--- src/rtl/regfile_dump_pkg.sv ---
// Shared definitions for the register-file dump engine.
//   DATA_W_DEF / ADDR_W_DEF : default register width and index width
//   state_t                 : dump FSM state encoding
package regfile_dump_pkg;

  localparam int DATA_W_DEF = 64;
  localparam int ADDR_W_DEF = 5;

  typedef enum logic [1:0] {
    ST_IDLE = 2'd0,
    ST_READ = 2'd1,
    ST_SEND = 2'd2,
    ST_FIN  = 2'd3
  } state_t;

endpackage

--- src/rtl/regfile_dump.sv ---
// Walks a range of architectural registers through the RegisterFile read port
// and streams each (index, value) pair out over a valid/ready interface.
//   clk, rst        : clock, synchronous active-high reset
//   start/first/last: dump request, inclusive index range, sampled in IDLE
//   rn, data1       : RegisterFile read address / combinational read data
//   out_valid/ready : beat handshake; out_data/out_idx carry the beat
//   busy, done      : activity flag, one-cycle completion pulse
module regfile_dump
  import regfile_dump_pkg::*;
#(
  parameter int DATA_W = DATA_W_DEF,
  parameter int ADDR_W = ADDR_W_DEF
) (
  input  logic              clk,
  input  logic              rst,
  input  logic              start,
  input  logic [ADDR_W-1:0] first,
  input  logic [ADDR_W-1:0] last,
  output logic [ADDR_W-1:0] rn,
  input  logic [DATA_W-1:0] data1,
  output logic              out_valid,
  input  logic              out_ready,
  output logic [DATA_W-1:0] out_data,
  output logic [ADDR_W-1:0] out_idx,
  output logic              busy,
  output logic              done
);

  state_t            state;
  logic [ADDR_W-1:0] idx;
  logic [ADDR_W-1:0] last_q;

  // The read address is the walking index itself, in every state.
  assign rn = idx;

  // out_valid, busy and done are registered alongside the state so they
  // change exactly on the state transitions that define them.
  always_ff @(posedge clk) begin
    if (rst) begin
      state     <= ST_IDLE;
      idx       <= '0;
      last_q    <= '0;
      out_data  <= '0;
      out_idx   <= '0;
      out_valid <= 1'b0;
      busy      <= 1'b0;
      done      <= 1'b0;
    end else begin
      case (state)
        ST_IDLE: begin
          if (start) begin
            busy <= 1'b1;
            if (first <= last) begin
              idx    <= first;
              last_q <= last;
              state  <= ST_READ;
            end else begin
              // Empty range: no beats, straight to completion.
              state <= ST_FIN;
              done  <= 1'b1;
            end
          end
        end
        ST_READ: begin
          out_data  <= data1;
          out_idx   <= idx;
          out_valid <= 1'b1;
          state     <= ST_SEND;
        end
        ST_SEND: begin
          if (out_ready) begin
            out_valid <= 1'b0;
            // Compare before incrementing so the index never wraps past 31.
            if (idx == last_q) begin
              state <= ST_FIN;
              done  <= 1'b1;
            end else begin
              idx   <= idx + 1'b1;
              state <= ST_READ;
            end
          end
        end
        ST_FIN: begin
          done  <= 1'b0;
          busy  <= 1'b0;
          state <= ST_IDLE;
        end
        default: begin
          state     <= ST_IDLE;
          out_valid <= 1'b0;
          busy      <= 1'b0;
          done      <= 1'b0;
        end
      endcase
    end
  end

endmodule
--- config.mk ---
export PLATFORM = ihp-sg13g2
export DESIGN_NAME = regfile_dump
export DESIGN_NICKNAME = d
export VERILOG_FILES = /design/src/rtl/regfile_dump_pkg.sv /design/src/rtl/regfile_dump.sv
export SDC_FILE = /design/constraint.sdc
export NUM_CORES = 1
export LEC_CHECK = 0
export BUFFER_PORTS_ARGS = -buffer_cell sg13g2_buf_2
export CAP_MARGIN = 20
export CORE_UTILIZATION = 40
export CTS_CLUSTER_DIAMETER = 30
export CTS_CLUSTER_SIZE = 7
export DETAILED_ROUTE_END_ITERATION = 16
export HOLD_SLACK_MARGIN = 0.08
export PLACE_DENSITY_LB_ADDON = 0.3
export SKIP_LAST_GASP = 1
export SLEW_MARGIN = 25
export SYNTH_ARGS = -nofsm -noshare
export SYNTH_HDL_FRONTEND = slang
export SYNTH_SLANG_ARGS = --single-unit
--- constraint.sdc ---
create_clock -name clk -period 1.1 [get_ports clk]
set_input_delay 0.275 -clock clk [delete_from_list [all_inputs] [get_ports clk]]
set_output_delay 0.275 -clock clk [all_outputs]
set_load 0.01 [all_outputs]
--- ihp-sg13g2_excerpts/config.mk ---
# Excerpt of ihp-sg13g2/config.mk
# A value set with ?= is a default, which the design's own settings replace.
export DONT_USE_CELLS += \
sg13g2_lgcp_1 \
sg13g2_sighold \
sg13g2_slgcp_1 \
sg13g2_dfrbp_2
export MIN_ROUTING_LAYER    ?= Metal2
export MAX_ROUTING_LAYER    ?= Metal5
--- ihp-sg13g2_excerpts/tech.lef ---
# Excerpt of ihp-sg13g2/lef/sg13g2_tech.lef
LAYER Metal2
  TYPE ROUTING ;
  DIRECTION VERTICAL ;
  PITCH 0.48 ;
  WIDTH 0.20 ;
END Metal2
LAYER Metal3
  TYPE ROUTING ;
  DIRECTION HORIZONTAL ;
  PITCH 0.42 ;
  WIDTH 0.20 ;
END Metal3
LAYER Metal4
  TYPE ROUTING ;
  DIRECTION VERTICAL ;
  PITCH 0.48 ;
  WIDTH 0.20 ;
END Metal4
LAYER Metal5
  TYPE ROUTING ;
  DIRECTION HORIZONTAL ;
  PITCH 0.42 ;
  WIDTH 0.20 ;
END Metal5
# Excerpt of ihp-sg13g2/lef/sg13g2_stdcell.lef
SITE CoreSite
  CLASS CORE ;
  SIZE 0.48 BY 3.78 ;
END CoreSite
--- ihp-sg13g2_excerpts/setRC.tcl ---
# Excerpt of ihp-sg13g2/setRC.tcl
# Resistance in kohm and capacitance in pF, per um of wire. Final timing uses extracted values instead.
set_layer_rc -layer Metal2 -resistance 2.53519E-03 -capacitance 1.69121E-04
set_layer_rc -layer Metal3 -resistance 1.54329E-03 -capacitance 1.82832E-04
set_layer_rc -layer Metal4 -resistance 6.31424E-04 -capacitance 1.66454E-04
set_layer_rc -layer Metal5 -resistance 6.84051E-04 -capacitance 8.57431E-05
set_wire_rc -signal -resistance 2.07259E-03 -capacitance 1.73072E-04
set_wire_rc -clock -resistance 2.48603E-03 -capacitance 1.44812E-04
--- ihp-sg13g2_excerpts/cells.lib ---
/* Parts of the Liberty data used for synthesis and timing (excerpt, values as in the source).
   Cells: for some kinds of gate, the type with the most total area after synthesis (run 1). Some
   cells of the worst setup path after layout (run 1) are included. Delay tables are given for some
   arcs of that path. Further tables are examples, with their first few index points only. Other
   cells, attributes and tables are omitted. */
/* ihp-sg13g2/lib/sg13g2_stdcell_typ_1p20V_25C.lib */
library (sg13g2_stdcell_typ_1p20V_25C) {
  delay_model : table_lookup;
  capacitive_load_unit (1,pf);
  leakage_power_unit : "1pW";
  time_unit : "1ns";
  voltage_unit : "1V";
  input_threshold_pct_fall : 50;
  input_threshold_pct_rise : 50;
  nom_temperature : 25;
  nom_voltage : 1.2;
  output_threshold_pct_fall : 50;
  output_threshold_pct_rise : 50;
  slew_lower_threshold_pct_fall : 20;
  slew_lower_threshold_pct_rise : 20;
  slew_upper_threshold_pct_fall : 80;
  slew_upper_threshold_pct_rise : 80;
  operating_conditions (sg13g2_stdcell_typ_1p20V_25C) {
    process : 1;
    temperature : 25;
    voltage : 1.2;
  }
  power_lut_template (POWER_7x7ds1) {
    variable_1 : input_transition_time;
    variable_2 : total_output_net_capacitance;
  }
  lu_table_template (TIMING_DELAY_7x7ds1) {
    variable_1 : input_net_transition;
    variable_2 : total_output_net_capacitance;
  }
  power_lut_template (passive_POWER_7x1ds1) {
    variable_1 : input_transition_time;
  }
  cell (sg13g2_a21oi_1) {
    area : 9.072;
    cell_leakage_power : 114.477;
    pin (Y) {
      direction : "output";
      function : "!((A1*A2)+B1)";
    }
    pin (A1) {
      direction : "input";
      capacitance : 0.00301392;
    }
    pin (A2) {
      direction : "input";
      capacitance : 0.00304949;
    }
    pin (B1) {
      direction : "input";
      capacitance : 0.00287829;
    }
  }
  cell (sg13g2_dfrbpq_1) {
    area : 48.9888;
    cell_leakage_power : 510.516;
    pin (Q) {
      direction : "output";
      function : "IQ";
    }
    pin (CLK) {
      direction : "input";
      capacitance : 0.00276968;
      internal_power () {
        rise_power (passive_POWER_7x1ds1) {
          index_1 ("0.0186, 0.0966, 0.174");
          values ( \
            "0.0110468, 0.0106605, 0.0106869" \
          );
        }
      }
    }
    pin (D) {
      direction : "input";
      capacitance : 0.00141962;
    }
    pin (RESET_B) {
      direction : "input";
      capacitance : 0.00508666;
    }
    ff (IQ,IQN) {
      clear : "RESET_B'";
      clocked_on : "CLK";
      next_state : "D";
    }
  }
  cell (sg13g2_dfrbpq_2) {
    area : 50.8032;
    pin (Q) {
      direction : "output";
      function : "IQ";
      timing () {
        related_pin : "CLK";
        timing_sense : non_unate;
        timing_type : rising_edge;
        cell_rise (TIMING_DELAY_7x7ds1) {
          index_1 ("0.0186, 0.0966, 0.174, 0.3294, 0.6408, 1.263, 2.5074");
          index_2 ("0.001, 0.0468, 0.078, 0.1296, 0.216, 0.36, 0.6");
          values ( \
            "0.167479, 0.239245, 0.282804, 0.354412, 0.474129, 0.673521, 1.006", \
            "0.205028, 0.276785, 0.320311, 0.392013, 0.511729, 0.711206, 1.04357", \
            "0.230715, 0.302456, 0.345941, 0.417511, 0.537241, 0.736556, 1.0695", \
            "0.269105, 0.340814, 0.384362, 0.455974, 0.575667, 0.774967, 1.10725", \
            "0.3243, 0.396061, 0.439583, 0.511148, 0.630938, 0.830225, 1.16242", \
            "0.400433, 0.47233, 0.515871, 0.587529, 0.707205, 0.906748, 1.23883", \
            "0.502744, 0.575123, 0.618683, 0.690349, 0.810033, 1.00941, 1.34157" \
          );
        }
      }
    }
    pin (CLK) {
      direction : "input";
      capacitance : 0.00277906;
    }
    pin (D) {
      direction : "input";
      capacitance : 0.00142328;
    }
    pin (RESET_B) {
      direction : "input";
      capacitance : 0.00513072;
    }
    ff (IQ,IQN) {
      clear : "RESET_B'";
      clocked_on : "CLK";
      next_state : "D";
    }
  }
  cell (sg13g2_nand2_1) {
    area : 7.2576;
    cell_leakage_power : 81.2456;
    pin (Y) {
      direction : "output";
      function : "!(A*B)";
      internal_power () {
        related_pin : "B";
        rise_power (POWER_7x7ds1) {
          index_1 ("0.0186, 0.0966, 0.174");
          index_2 ("0.001, 0.0234, 0.039");
          values ( \
            "0.00191815, 0.00206323, 0.00203896", \
            "0.00176814, 0.00192937, 0.00193448", \
            "0.00188254, 0.00186873, 0.00190522" \
          );
        }
      }
    }
    pin (A) {
      direction : "input";
      capacitance : 0.00288593;
    }
    pin (B) {
      direction : "input";
      capacitance : 0.00297812;
    }
  }
  cell (sg13g2_nor3_1) {
    area : 9.072;
    pin (Y) {
      direction : "output";
      function : "!(A+B+C)";
      timing () {
        related_pin : "C";
        timing_sense : negative_unate;
        timing_type : combinational;
        cell_rise (TIMING_DELAY_7x7ds1) {
          index_1 ("0.0186, 0.0966, 0.174, 0.3294, 0.6408, 1.263, 2.5074");
          index_2 ("0.001, 0.0234, 0.039, 0.0648, 0.108, 0.18, 0.3");
          values ( \
            "0.05497, 0.255903, 0.392517, 0.618077, 0.995398, 1.62475, 2.67217", \
            "0.079928, 0.28532, 0.42247, 0.648649, 1.02742, 1.6559, 2.70405", \
            "0.0963977, 0.315647, 0.452484, 0.678887, 1.0568, 1.68655, 2.73439", \
            "0.11943, 0.375461, 0.516709, 0.74326, 1.12112, 1.75048, 2.79877", \
            "0.152682, 0.473243, 0.633798, 0.873176, 1.25466, 1.88333, 2.93113", \
            "0.200094, 0.611651, 0.809913, 1.09075, 1.50509, 2.14683, 3.19143", \
            "0.268871, 0.802406, 1.05985, 1.41127, 1.91209, 2.6306, 3.7215" \
          );
        }
      }
    }
    pin (A) {
      direction : "input";
      capacitance : 0.00301098;
    }
    pin (B) {
      direction : "input";
      capacitance : 0.00302226;
    }
    pin (C) {
      direction : "input";
      capacitance : 0.00289876;
    }
  }
  cell (sg13g2_o21ai_1) {
    area : 9.072;
    pin (Y) {
      direction : "output";
      function : "!((A1+A2)*B1)";
      timing () {
        related_pin : "A2";
        timing_sense : negative_unate;
        timing_type : combinational;
        cell_fall (TIMING_DELAY_7x7ds1) {
          index_1 ("0.0186, 0.0966, 0.174, 0.3294, 0.6408, 1.263, 2.5074");
          index_2 ("0.001, 0.0234, 0.039, 0.0648, 0.108, 0.18, 0.3");
          values ( \
            "0.0393224, 0.133673, 0.19786, 0.304057, 0.481726, 0.777599, 1.27088", \
            "0.0625656, 0.168741, 0.233757, 0.340186, 0.518086, 0.81456, 1.30742", \
            "0.0752713, 0.197652, 0.26575, 0.373535, 0.551716, 0.848064, 1.34173", \
            "0.0903018, 0.244209, 0.320506, 0.435625, 0.617644, 0.914489, 1.40805", \
            "0.105905, 0.314431, 0.408094, 0.540585, 0.739224, 1.04678, 1.54334", \
            "0.119384, 0.412472, 0.536391, 0.703169, 0.938571, 1.28172, 1.80436", \
            "0.127418, 0.532428, 0.707497, 0.935265, 1.23622, 1.65535, 2.25106" \
          );
        }
      }
    }
    pin (A1) {
      direction : "input";
      capacitance : 0.00337155;
    }
    pin (A2) {
      direction : "input";
      capacitance : 0.0033406;
    }
    pin (B1) {
      direction : "input";
      capacitance : 0.00320963;
    }
  }
}
### The excerpt's cells in the synthesized netlist (run 1)

Instances and area
* dfrbpq_1: number 84, area of all instances 4115.1 sq um
* nand2_1: number 144, area of all instances 1045.1 sq um
* a21oi_1: number 76, area of all instances 689.5 sq um
* o21ai_1: number 14, area of all instances 127.0 sq um
* nor3_1: number 7, area of all instances 63.5 sq um
* other types (20): number 89, area of all instances 860.0 sq um
* all cells: number 414, area of all instances 6900.1 sq um

### Worst setup path after layout (run 1), arc by arc

With extracted wires. A load is pins plus wire; the timer also models wire resistance, so a delay can differ from the table's value at that load.

* path kind: reg2reg
* launch clock arrival: 0.3318 ns

Arcs
* dfrbpq_2: timing arc CLK -> Q, transitions rise -> rise, wire delay to the input 0.0000 ns, input slew 0.0344 ns, fanout 2, load 0.0130 pF, arc delay 0.1938 ns
* xnor2_1: timing arc A -> Y, transitions rise -> rise, wire delay to the input 0.0002 ns, input slew 0.0399 ns, fanout 1, load 0.0076 pF, arc delay 0.1016 ns
* nand3_1: timing arc C -> Y, transitions rise -> fall, wire delay to the input 0.0001 ns, input slew 0.0932 ns, fanout 2, load 0.0113 pF, arc delay 0.1466 ns
* buf_1: timing arc A -> X, transitions fall -> fall, wire delay to the input 0.0002 ns, input slew 0.1175 ns, fanout 1, load 0.0045 pF, arc delay 0.0997 ns
* o21ai_1: timing arc A1 -> Y, transitions fall -> rise, wire delay to the input 0.0000 ns, input slew 0.0270 ns, fanout 1, load 0.0037 pF, arc delay 0.0887 ns
* buf_2: timing arc A -> X, transitions rise -> rise, wire delay to the input 0.0000 ns, input slew 0.0802 ns, fanout 4, load 0.0190 pF, arc delay 0.1133 ns
* o21ai_1: timing arc A2 -> Y, transitions rise -> fall, wire delay to the input 0.0004 ns, input slew 0.0502 ns, fanout 1, load 0.0053 pF, arc delay 0.0678 ns
* nor3_1: timing arc C -> Y, transitions fall -> rise, wire delay to the input 0.0001 ns, input slew 0.0531 ns, fanout 1, load 0.0054 pF, arc delay 0.1061 ns
* a21o_1: timing arc B1 -> X, transitions rise -> rise, wire delay to the input 0.0000 ns, input slew 0.1077 ns, fanout 1, load 0.0036 pF, arc delay 0.0978 ns

* data arrival time: 1.3484 ns
* required time: 1.3170 ns
* slack: -0.0314 ns

==> results.toml, run 1 <==
[yosys]
postSynthAreaPerCell_um2 = 16.7
synthFlopType = "dfrbpq_1"
synth.most_common_cell = "nand2_1"
yosys.area.top_type = "dfrbpq_1"
syn-instance-count = 414
yosys.area.top_type_share_pct = 59.6
synthDistinctLibCells = 25
ys_top_cells_by_area = "dfrbpq_1, nand2_1, a21oi_1"
yosys-top-cells-count = "nand2_1, dfrbpq_1, a21oi_1"
synth_area_um2 = 6900
synth_warnings = 1
synth-seq-area-share_pct = 59.6
ys_ff_latch = 84

[place]
gp_congestion = 0.557
dp.cells = 700
hpwl_um = 13200
io_buffers = 154

[clock_tree]
numCtsBuffers = 17
clock_sinks = 84
cts_root_buf = "buf_4"
clk_pin_slew_ns = 0.03
htree_levels = 4
cts_tree = "built"
ctsLongestPathBuffers = 2
clock_latency_ns = 0.34

[sta]
fin_crit_ns = 1.13
drv_fanout = 1
finalSetupTns_ns = -0.0721
hold-worst-slack_ns = 0.108
fin_crit_sh_pct = 103
rsz0062_at_grt = "true"
fmax_ghz = 0.884
hold_viol_final = 0
setup_viol = 3
setup_ws_ns = -0.0314
slew_headroom_pct = 88.5
fin_worst_skew_ns = 0.00430
slew_violations = 0
worst_pin_slew_ns = 0.288

[drt]
drt_pass1_iterations = 4
viasPerCell = 4.91
wl_per_cell_um = 21.8
detail-route-antenna-nets = 0
drt_iter0_markers = 144
vias = 3617
drc = 0
routed_wl_um = 16100

[worst_setup_path]
cpMostUsedCell = "o21ai_1"
cp_num_cells = 8
path_buf_inv = 2
critPathCapture = "rn[3]"
crit_family = "simple AND/OR/NAND/NOR gates"
cpMaxStageDelayCell = "dfrbpq_2"
critPathLaunchType = "register"
ff2ff_setup_slack_ns = -0.03
critPathRequiredTime_ns = 1.32
critPathArrivalTime_ns = 1.35
critPathKind = "reg -> reg"
ff2ff_path_depth = 8
crit_start = "last_q[2]"
critPathCaptureType = "register"
crit_fanout = 4
timing.rr.start = "last_q[2]"
crit_chain = "xnor2_1 > nand3_1 > buf_1 > o21ai_1 > buf_2 > o21ai_1 > nor3_1 > a21o_1"
critical-path-max-stage-delay_ns = 0.19
timing.rr.end = "rn[3]"

[cells_and_area]
layout.nets = 805
utilization_pct = 59.6
syn_to_final_growth_pct = 45.4
diodes = 0
drive_gt1_share_pct = 28.2
stdcell_count = 737

[global_routing]
grt_pass1_vias = 3753
grt-ovfl-total = 0
antenna_found_initial = 0
grt_usage_pct = 7.94
grt_pass1_wl_um = 25100
grt_max_degree = 17

[run]
drv_cap = 0

[power_and_ir_drop]
p_leak_nw = 475
pwr_density_cell_nw_per_um2 = 740
ir_drop_mv = 15.2

[hold_path]
hold_class = "in -> reg"

[die]
die_h_um = 166
die_w_um = 166
core_um2 = 16800
ios = 155
rows = 34
initial_core_util_pct = 41.0
die_area_um2 = 27700
nWellTaps = 0

[status]
status = "finished with violations"
violations = "max-fanout violations, negative setup slack"
## per-stage QoR
| step | instance area, um2 | setup slack [ns] | total power [W] |
|---|---|---|---|
| after floorplan | 7500 | -0.0491 | 0.00497 |
| after global placement | 9390 | -0.166 | 0.00547 |
| after detailed placement | 9400 | -0.209 | 0.00549 |
| after CTS | 9880 | 0.000933 | 0.00745 |
| after global routing | 10000 | -0.117 | 0.00774 |
| final | 10000 | -0.0314 | 0.00743 |
## how the worst min path moves through the flow
stage	from	endpoint	cells after the start
after global placement	out_data[52]	out_data[52]	2
after CTS	data1[40]	out_data[40]	3
final	data1[19]	out_data[19]	3
after floorplan	out_data[0]	out_data[0]	2
after detailed placement	out_data[63]	out_data[63]	2
after global routing	data1[19]	out_data[19]	3
## logic make-up (layout without fill, tap and decap cells)
family,count (synthesis),count (layout),synth area share (%)
compound gates,101,101,13.9
xor+xnor,5,5,1.05
buf+inv,34,274,3.47
flops,84,84,59.6
mux,5,5,1.31
other cells,1,84,0.105
simple gates,184,184,20.5
## layout make-up
type                            count  area [um2]
Fill cell                         956        6810
Sequential cell                    84        4120
Multi-Input combinational cell    295        2560
Timing Repair Buffer              237        2240
Tie cell                           84         610
Clock buffer                       17         392
Clock inverter                     12        65.3
Inverter                            8        45.4
## metal layers
metal   up-vias  global-route usage (%)  wire (um)
Metal2     1577                    20.5       8960
Metal3       54                    12.2       6890
Metal4        0                       0        220
Metal1     1986                       -          -
Metal5        -                       0          0
## power by group
group | internal (W) | total, W | switching [W]
sequential | 0.00441 | 0.00449 | 0.0000767
clock | 0.00113 | 0.00193 | 0.000803
combinational | 0.000483 | 0.00100 | 0.000521
total | 0.00603 | 0.00743 | 0.00140
## worst reg2reg max path: stages (launching register included)
cell and delay, ns:
dfrbpq_2 0.19, xnor2_1 0.10, nand3_1 0.15, buf_1 0.10
o21ai_1 0.09, buf_2 0.11, o21ai_1 0.07, nor3_1 0.11
a21o_1 0.10
## registers in the layout (all words and copies together) (netlist names)
register   flops
done           1
busy           1
out_data      64
state          2
last_q         5
rn             5
out_idx        5
out_valid      1
## placed cells by master, fill, tap and decap left out, drive strengths merged
cell / Yosys / layout
nand2: 144 / 144
nand4: 1 / 1
a22oi: 1 / 1
or3: 2 / 2
tiehi: 1 / 84
nand3: 3 / 3
nand2b: 5 / 5
or2: 2 / 2
a221oi: 3 / 3
mux2: 5 / 5
nor3: 7 / 7
inv: 8 / 20
dlygate4sd3: 0 / 6
nor2b: 4 / 4
a21o: 7 / 7
nand3b: 1 / 1
o21ai: 14 / 14
buf: 26 / 248
nor2: 7 / 7
a21oi: 76 / 76
and2: 8 / 8
xnor2: 5 / 5
dfrbpq: 84 / 84
## repair_timing
action,4_1_cts,5_1_grt
endpoints found under the setup margin,49,41
hold buffers,0,6
setup buffers,0,2
pin swaps,1,6
resized for setup,8,9
endpoints found under the hold margin,0,6
No activity file was read; power rests on OpenSTA's default activity.
==> run 2: changes to the inputs <==
--- a/config.mk
+++ b/config.mk
@@ -7,14 +7,14 @@
 export LEC_CHECK = 0
 export BUFFER_PORTS_ARGS = -buffer_cell sg13g2_buf_2
 export CAP_MARGIN = 20
-export CORE_UTILIZATION = 40
+export CORE_UTILIZATION = 45
 export CTS_CLUSTER_DIAMETER = 30
 export CTS_CLUSTER_SIZE = 7
 export DETAILED_ROUTE_END_ITERATION = 16
 export HOLD_SLACK_MARGIN = 0.08
 export PLACE_DENSITY_LB_ADDON = 0.3
+export RECOVER_POWER = 25
 export SKIP_LAST_GASP = 1
-export SLEW_MARGIN = 25
 export SYNTH_ARGS = -nofsm -noshare
 export SYNTH_HDL_FRONTEND = slang
 export SYNTH_SLANG_ARGS = --single-unit
==> run 2 against run 1 <==
- the run still ends with max-fanout violations, negative setup slack unresolved
- critical path depth down 1
- global-route usage up 0.79 points
- via count up 0.80%
- clock power about the same
- final cell count down 2.0%
- critical path type unchanged
==> results.toml, run 2 (synthesized netlist as in run 1, its figures left out) <==
[status]
status = "finished with violations"
violations = "max-fanout violations, negative setup slack"

[global_routing]
grt_usage_pct = 8.73
grt_pass1_vias = 3734
grt-ovfl-total = 0
grt_pass1_wl_um = 25200
antenna_found_initial = 0
grt_max_degree = 17

[sta]
rsz0062_at_grt = "true"
fmax_ghz = 0.908
worst_pin_slew_ns = 0.272
fin_worst_skew_ns = 0.00236
finalSetupTns_ns = -0.00107
drv_fanout = 1
hold_viol_final = 0
fin_crit_ns = 1.10
slew_headroom_pct = 89.2
setup_viol = 2
setup_ws_ns = -0.000806
fin_crit_sh_pct = 100
slew_violations = 0

[worst_setup_path]
crit_chain = "xnor2_1 > nand3_1 > buf_1 > o21ai_1 > a21o_1 > nor2_2 > a21o_1"
cp_num_cells = 7
timing.rr.end = "rn[4]"
critPathRequiredTime_ns = 1.31
critPathArrivalTime_ns = 1.32
critPathCaptureType = "register"
cpMostUsedCell = "a21o_1"
critPathKind = "reg -> reg"
crit_start = "rn[2]"
critPathLaunchType = "register"
critPathCapture = "rn[4]"
crit_family = "compound AO/OA/AOI/OAI gates"
cpMaxStageDelayCell = "dfrbpq_2"
crit_fanout = 4
critical-path-max-stage-delay_ns = 0.19
timing.rr.start = "rn[2]"
path_buf_inv = 1
ff2ff_setup_slack_ns = -0.0008
ff2ff_path_depth = 7

[cells_and_area]
drive_gt1_share_pct = 23.8
syn_to_final_growth_pct = 41.2
mostFrequentLayoutCells = "nand2_1, buf_2, tiehi, buf_1, dfrbpq_1"
stdcell_count = 722
top_register = "out_data"
layout.nets = 790
largest_register_ffs = 64
final_common_cell = "nand2_1"
utilization_pct = 65.3
diodes = 0

[run]
drv_cap = 0

[place]
io_buffers = 154
hpwl_um = 13500
dp.cells = 693
dp_slack_ns = -0.195
gp_congestion = 0.580

[power_and_ir_drop]
ir_drop_mv = 12.7
p_leak_nw = 368
pwr_density_cell_nw_per_um2 = 756
finalPower_w = 0.00736

[drt]
dr_wl_metal4_um = 190
viasPerCell = 5.05
metal3_length_um = 6750
drc = 0
vias = 3646
wl_per_cell_um = 22.7
drt-metal2-wl_um = 9420
detail-route-antenna-nets = 0
routed_wl_um = 16400
drt_pass1_iterations = 4
drt_iter0_markers = 215

[hold_path]
hold_class = "in -> reg"

[die]
nWellTaps = 0
die_w_um = 159
die_h_um = 159
initial_core_util_pct = 46.2
ios = 155
die_area_um2 = 25200
core_um2 = 14900
rows = 32

[clock_tree]
postCtsSetupBuffers = 0
clock_latency_ns = 0.33
clock_sinks = 84
cts_hold_buf = 0
clk_pin_slew_ns = 0.04
cts_root_buf = "buf_4"
numCtsBuffers = 17
htree_levels = 4
ctsLongestPathBuffers = 2
cts_tree = "built"
run 2: cell types whose count changed in the layout (fill, tap and decap cells not counted), sizes merged:
cell / change
dlygate4sd3: -6
buf: -9
run 2: per-stage QoR:
stage | hold slack (ns) | instance area (um2)
final | 0.112 | 9740
after global routing | 0.0829 | 9740
after CTS | 0.0999 | 9760
after detailed placement | 0.288 | 9290
after global placement | 0.282 | 9280
after floorplan | 0.303 | 7500
run 2: how the worst min path moves through the flow:
stage | from | end | slack, ns | cells past startpoint
2_1_floorplan | out_data[0] | out_data[0] | 0.30 | 2
3_3_place_gp | out_data[4] | out_data[4] | 0.28 | 2
3_5_place_dp | out_data[62] | out_data[62] | 0.29 | 2
4_1_cts | data1[62] | out_data[62] | 0.1 | 3
5_1_grt | data1[62] | out_data[62] | 0.08 | 3
6_report | data1[62] | out_data[62] | 0.11 | 3
run 2: layout make-up:
| cell class | count | area, um2 |
|---|---|---|
| tie cells | 84 | 610 |
| flip-flops and latches | 84 | 4130 |
| clock inverters | 12 | 65.3 |
| fillers | 811 | 5180 |
| inverters | 8 | 45.4 |
| clock buffers | 17 | 392 |
| repair buffers | 222 | 1940 |
| multi-input cells | 295 | 2560 |
run 2: power by group:
group / switching [W] / total [W] / internal (W)
Combinational: 0.000522 / 0.000938 / 0.000416
Clock: 0.000801 / 0.00193 / 0.00113
Sequential: 0.0000791 / 0.00450 / 0.00442
run 2: timing repair:
| action | 4_1_cts | 5_1_grt |
|---|---|---|
| setup endpoints to repair | 29 | 81 |
| resized for setup | 4 | 15 |
| pin swaps | 1 | 10 |
run 2: worst register-to-register path, stage delays in order, from the launching register on:
cell and delay (ns):
dfrbpq_2 0.19, xnor2_1 0.10, nand3_1 0.18, buf_1 0.12
o21ai_1 0.09, a21o_1 0.13, nor2_2 0.07, a21o_1 0.11
run 2: layer usage:
metal	vias up	share of wire, %	global-route usage (%)
Metal5	-	0	0
Metal4	0	1.2	0
Metal3	52	41	13.0
Metal1	1958	-	-
Metal2	1636	58	23.1
==> run 3: changes to the inputs <==
--- a/config.mk
+++ b/config.mk
@@ -5,6 +5,7 @@
 export SDC_FILE = /design/constraint.sdc
 export NUM_CORES = 1
 export LEC_CHECK = 0
+export ABC_AREA = 1
 export BUFFER_PORTS_ARGS = -buffer_cell sg13g2_buf_2
 export CAP_MARGIN = 20
 export CORE_UTILIZATION = 45
==> run 3 against run 2 <==
- highest routed layer unchanged
- total power grew 10%
- largest cell class unchanged
- non-clock buffer count increased by 12
- die area rose by 0.90%
- synthesized cell count rose by 5.6%
- first-iteration DRC count is 18% lower
- clock power about the same
- wire length decreased by 1.9%
- cell area increased by 4.8%
- the flow finishes with violations (max-fanout violations)
- area after synthesis is 1.2% higher
- worst setup slack better by 0.041 ns
- global-route usage decreased by 0.35 points
==> results.toml, run 3 <==
[status]
status = "finished with violations"
violations = "max-fanout violations"

[sta]
fin_worst_skew_ns = 0.00492
fin_crit_sh_pct = 96.4
rsz0062_at_grt = "true"
fmax_ghz = 0.943
worst_pin_slew_ns = 0.302
drv_fanout = 1
fin_crit_ns = 1.06
slew_violations = 0
hold-worst-slack_ns = 0.109
setup_viol = 0
hold_viol_final = 0
setup_ws_ns = 0.0401
slew_headroom_pct = 88.0

[global_routing]
grt-ovfl-total = 0
grt_usage_pct = 8.38
antenna_found_initial = 0
grt_pass1_wl_um = 24400
grt_max_degree = 17
grt_pass1_vias = 3806

[yosys]
postSynthAreaPerCell_um2 = 16.0
synth-seq-area-share_pct = 59.0
syn-instance-count = 437
synth_warnings = 1
yosys.area.top_type = "dfrbpq_1"
yosys-top-cells-count = "dfrbpq_1, a21oi_1, inv_1"
synth_area_um2 = 6980
ys_ff_latch = 84
synthFlopType = "dfrbpq_1"
synth.most_common_cell = "dfrbpq_1"
yosys.area.top_type_share_pct = 59.0
synthDistinctLibCells = 23
ys_top_cells_by_area = "dfrbpq_1, a21oi_1, o21ai_1"

[cells_and_area]
mostFrequentLayoutCells = "buf_2, inv_1, tiehi, a21oi_1, dfrbpq_1"
syn_to_final_growth_pct = 46.3
fillers = 748
diodes = 0
top_register = "out_data"
drive_gt1_share_pct = 29.9
final_common_cell = "buf_2"
multi_input_area_um2 = 2190
utilization_pct = 68.2
largest_register_ffs = 64
regArea_um2 = 4130
layout.nets = 825

[drt]
wl_per_cell_um = 21.2
vias = 3663
drt_pass1_iterations = 4
routed_wl_um = 16000
detail-route-antenna-nets = 0
drc = 0
viasPerCell = 4.84
drt_iter0_markers = 177

[clock_tree]
clock_sinks = 84
numCtsBuffers = 17
cts_root_buf = "buf_4"
clock_latency_ns = 0.33
htree_levels = 4
cts_tree = "built"
clk_pin_slew_ns = 0.03
ctsLongestPathBuffers = 2

[worst_setup_path]
critPathArrivalTime_ns = 1.27
critPathKind = "reg -> reg"
crit_family = "simple AND/OR/NAND/NOR gates"
crit_chain = "xnor2_1 > nand3_1 > nor3_2 > nor2_2 > nand2_2 > buf_8 > nand2_1 > nand2_1 > nor2_2"
critPathRequiredTime_ns = 1.31
crit_fanout = 8
path_buf_inv = 1
cpMaxStageDelayCell = "dfrbpq_1"
critPathCaptureType = "register"
critPathLaunchType = "register"
critical-path-max-stage-delay_ns = 0.23

[place]
io_buffers = 154
hpwl_um = 12900
dp_slack_ns = -0.0750
gp_congestion = 0.581

[die]
die_h_um = 160
ios = 155
die_w_um = 160
rows = 32
nWellTaps = 0
die_area_um2 = 25500
core_um2 = 15000
initial_core_util_pct = 46.6

[power_and_ir_drop]
pwr_density_cell_nw_per_um2 = 793
finalPower_w = 0.00810
ir_drop_mv = 13.5
p_leak_nw = 366

[hold_path]
hold_class = "in -> reg"

[run]
drv_cap = 0
==> run 3: changes by cell type after synthesis, sizes merged, moves of 3 or more <==
cell	before	now
nand2	144	35
nor2	7	34
o21ai	14	70
nand2b	5	1
mux2	5	0
and2	8	1
a21o	7	0
a221oi	3	0
inv	8	83
==> run 3: cell families after synthesis <==
logic type | count (synthesis) | synth area share [%]
other cells | 1 | 0.104
flops | 84 | 59.0
buf+inv | 109 | 10.0
simple gates | 87 | 10.2
xor+xnor | 5 | 1.04
compound gates | 151 | 19.7
==> run 3: worst min-delay path: stages <==
cell	delay [ns]
buf_2	0.06
inv_1	0.03
a21oi_1	0.05
==> run 3: power by group <==
| part | total [W] | internal [W] | switching [W] |
|---|---|---|---|
| logic | 0.00138 | 0.000648 | 0.000727 |
| registers | 0.00479 | 0.00464 | 0.000149 |
| clock network | 0.00193 | 0.00113 | 0.000807 |
==> run 3: layout make-up <==
cell class / instances / area share, %
clock buffers: 17 / 3.84
clock inverters: 12 / 0.640
inverters: 83 / 4.62
multi-input cells: 243 / 21.5
flip-flops and latches: 84 / 40.4
tie cells: 84 / 5.97
repair buffers: 234 / 23.1
==> run 3: timing repair <==
item / CTS / global route
resized for setup: 0 / 19
endpoints found under the hold margin: 0 / 13
hold buffers: 0 / 13
setup endpoints to repair: 0 / 11
setup buffers: 0 / 8
==> run 3: per-stage QoR <==
stage               instances  TNS, ns  instance area, um2
finish                    757        0               10200
global placement          707  -0.0460                9430
detailed placement        707   -0.529                9430
global route              757   -0.288               10200
floorplan                 520        0                7580
CTS                       736        0                9890
==> run 3: worst paths after layout <==
path,start,to,slack [ns],cells past startpoint
setup / recovery,rn[2],rn[0],0.04,9
hold / removal,data1[29],out_data[29],0.11,3
setup reg to reg,rn[2],rn[0],0.04,9
hold reg to reg,done,done,0.30,2
==> run 3: routing by layer <==
layer	wire length, um	vias up	GRT usage, %
Metal3	6810	81	13.1
Metal4	614	0	0.0354
Metal1	-	2013	-
Metal5	0	-	0
Metal2	8610	1569	21.3
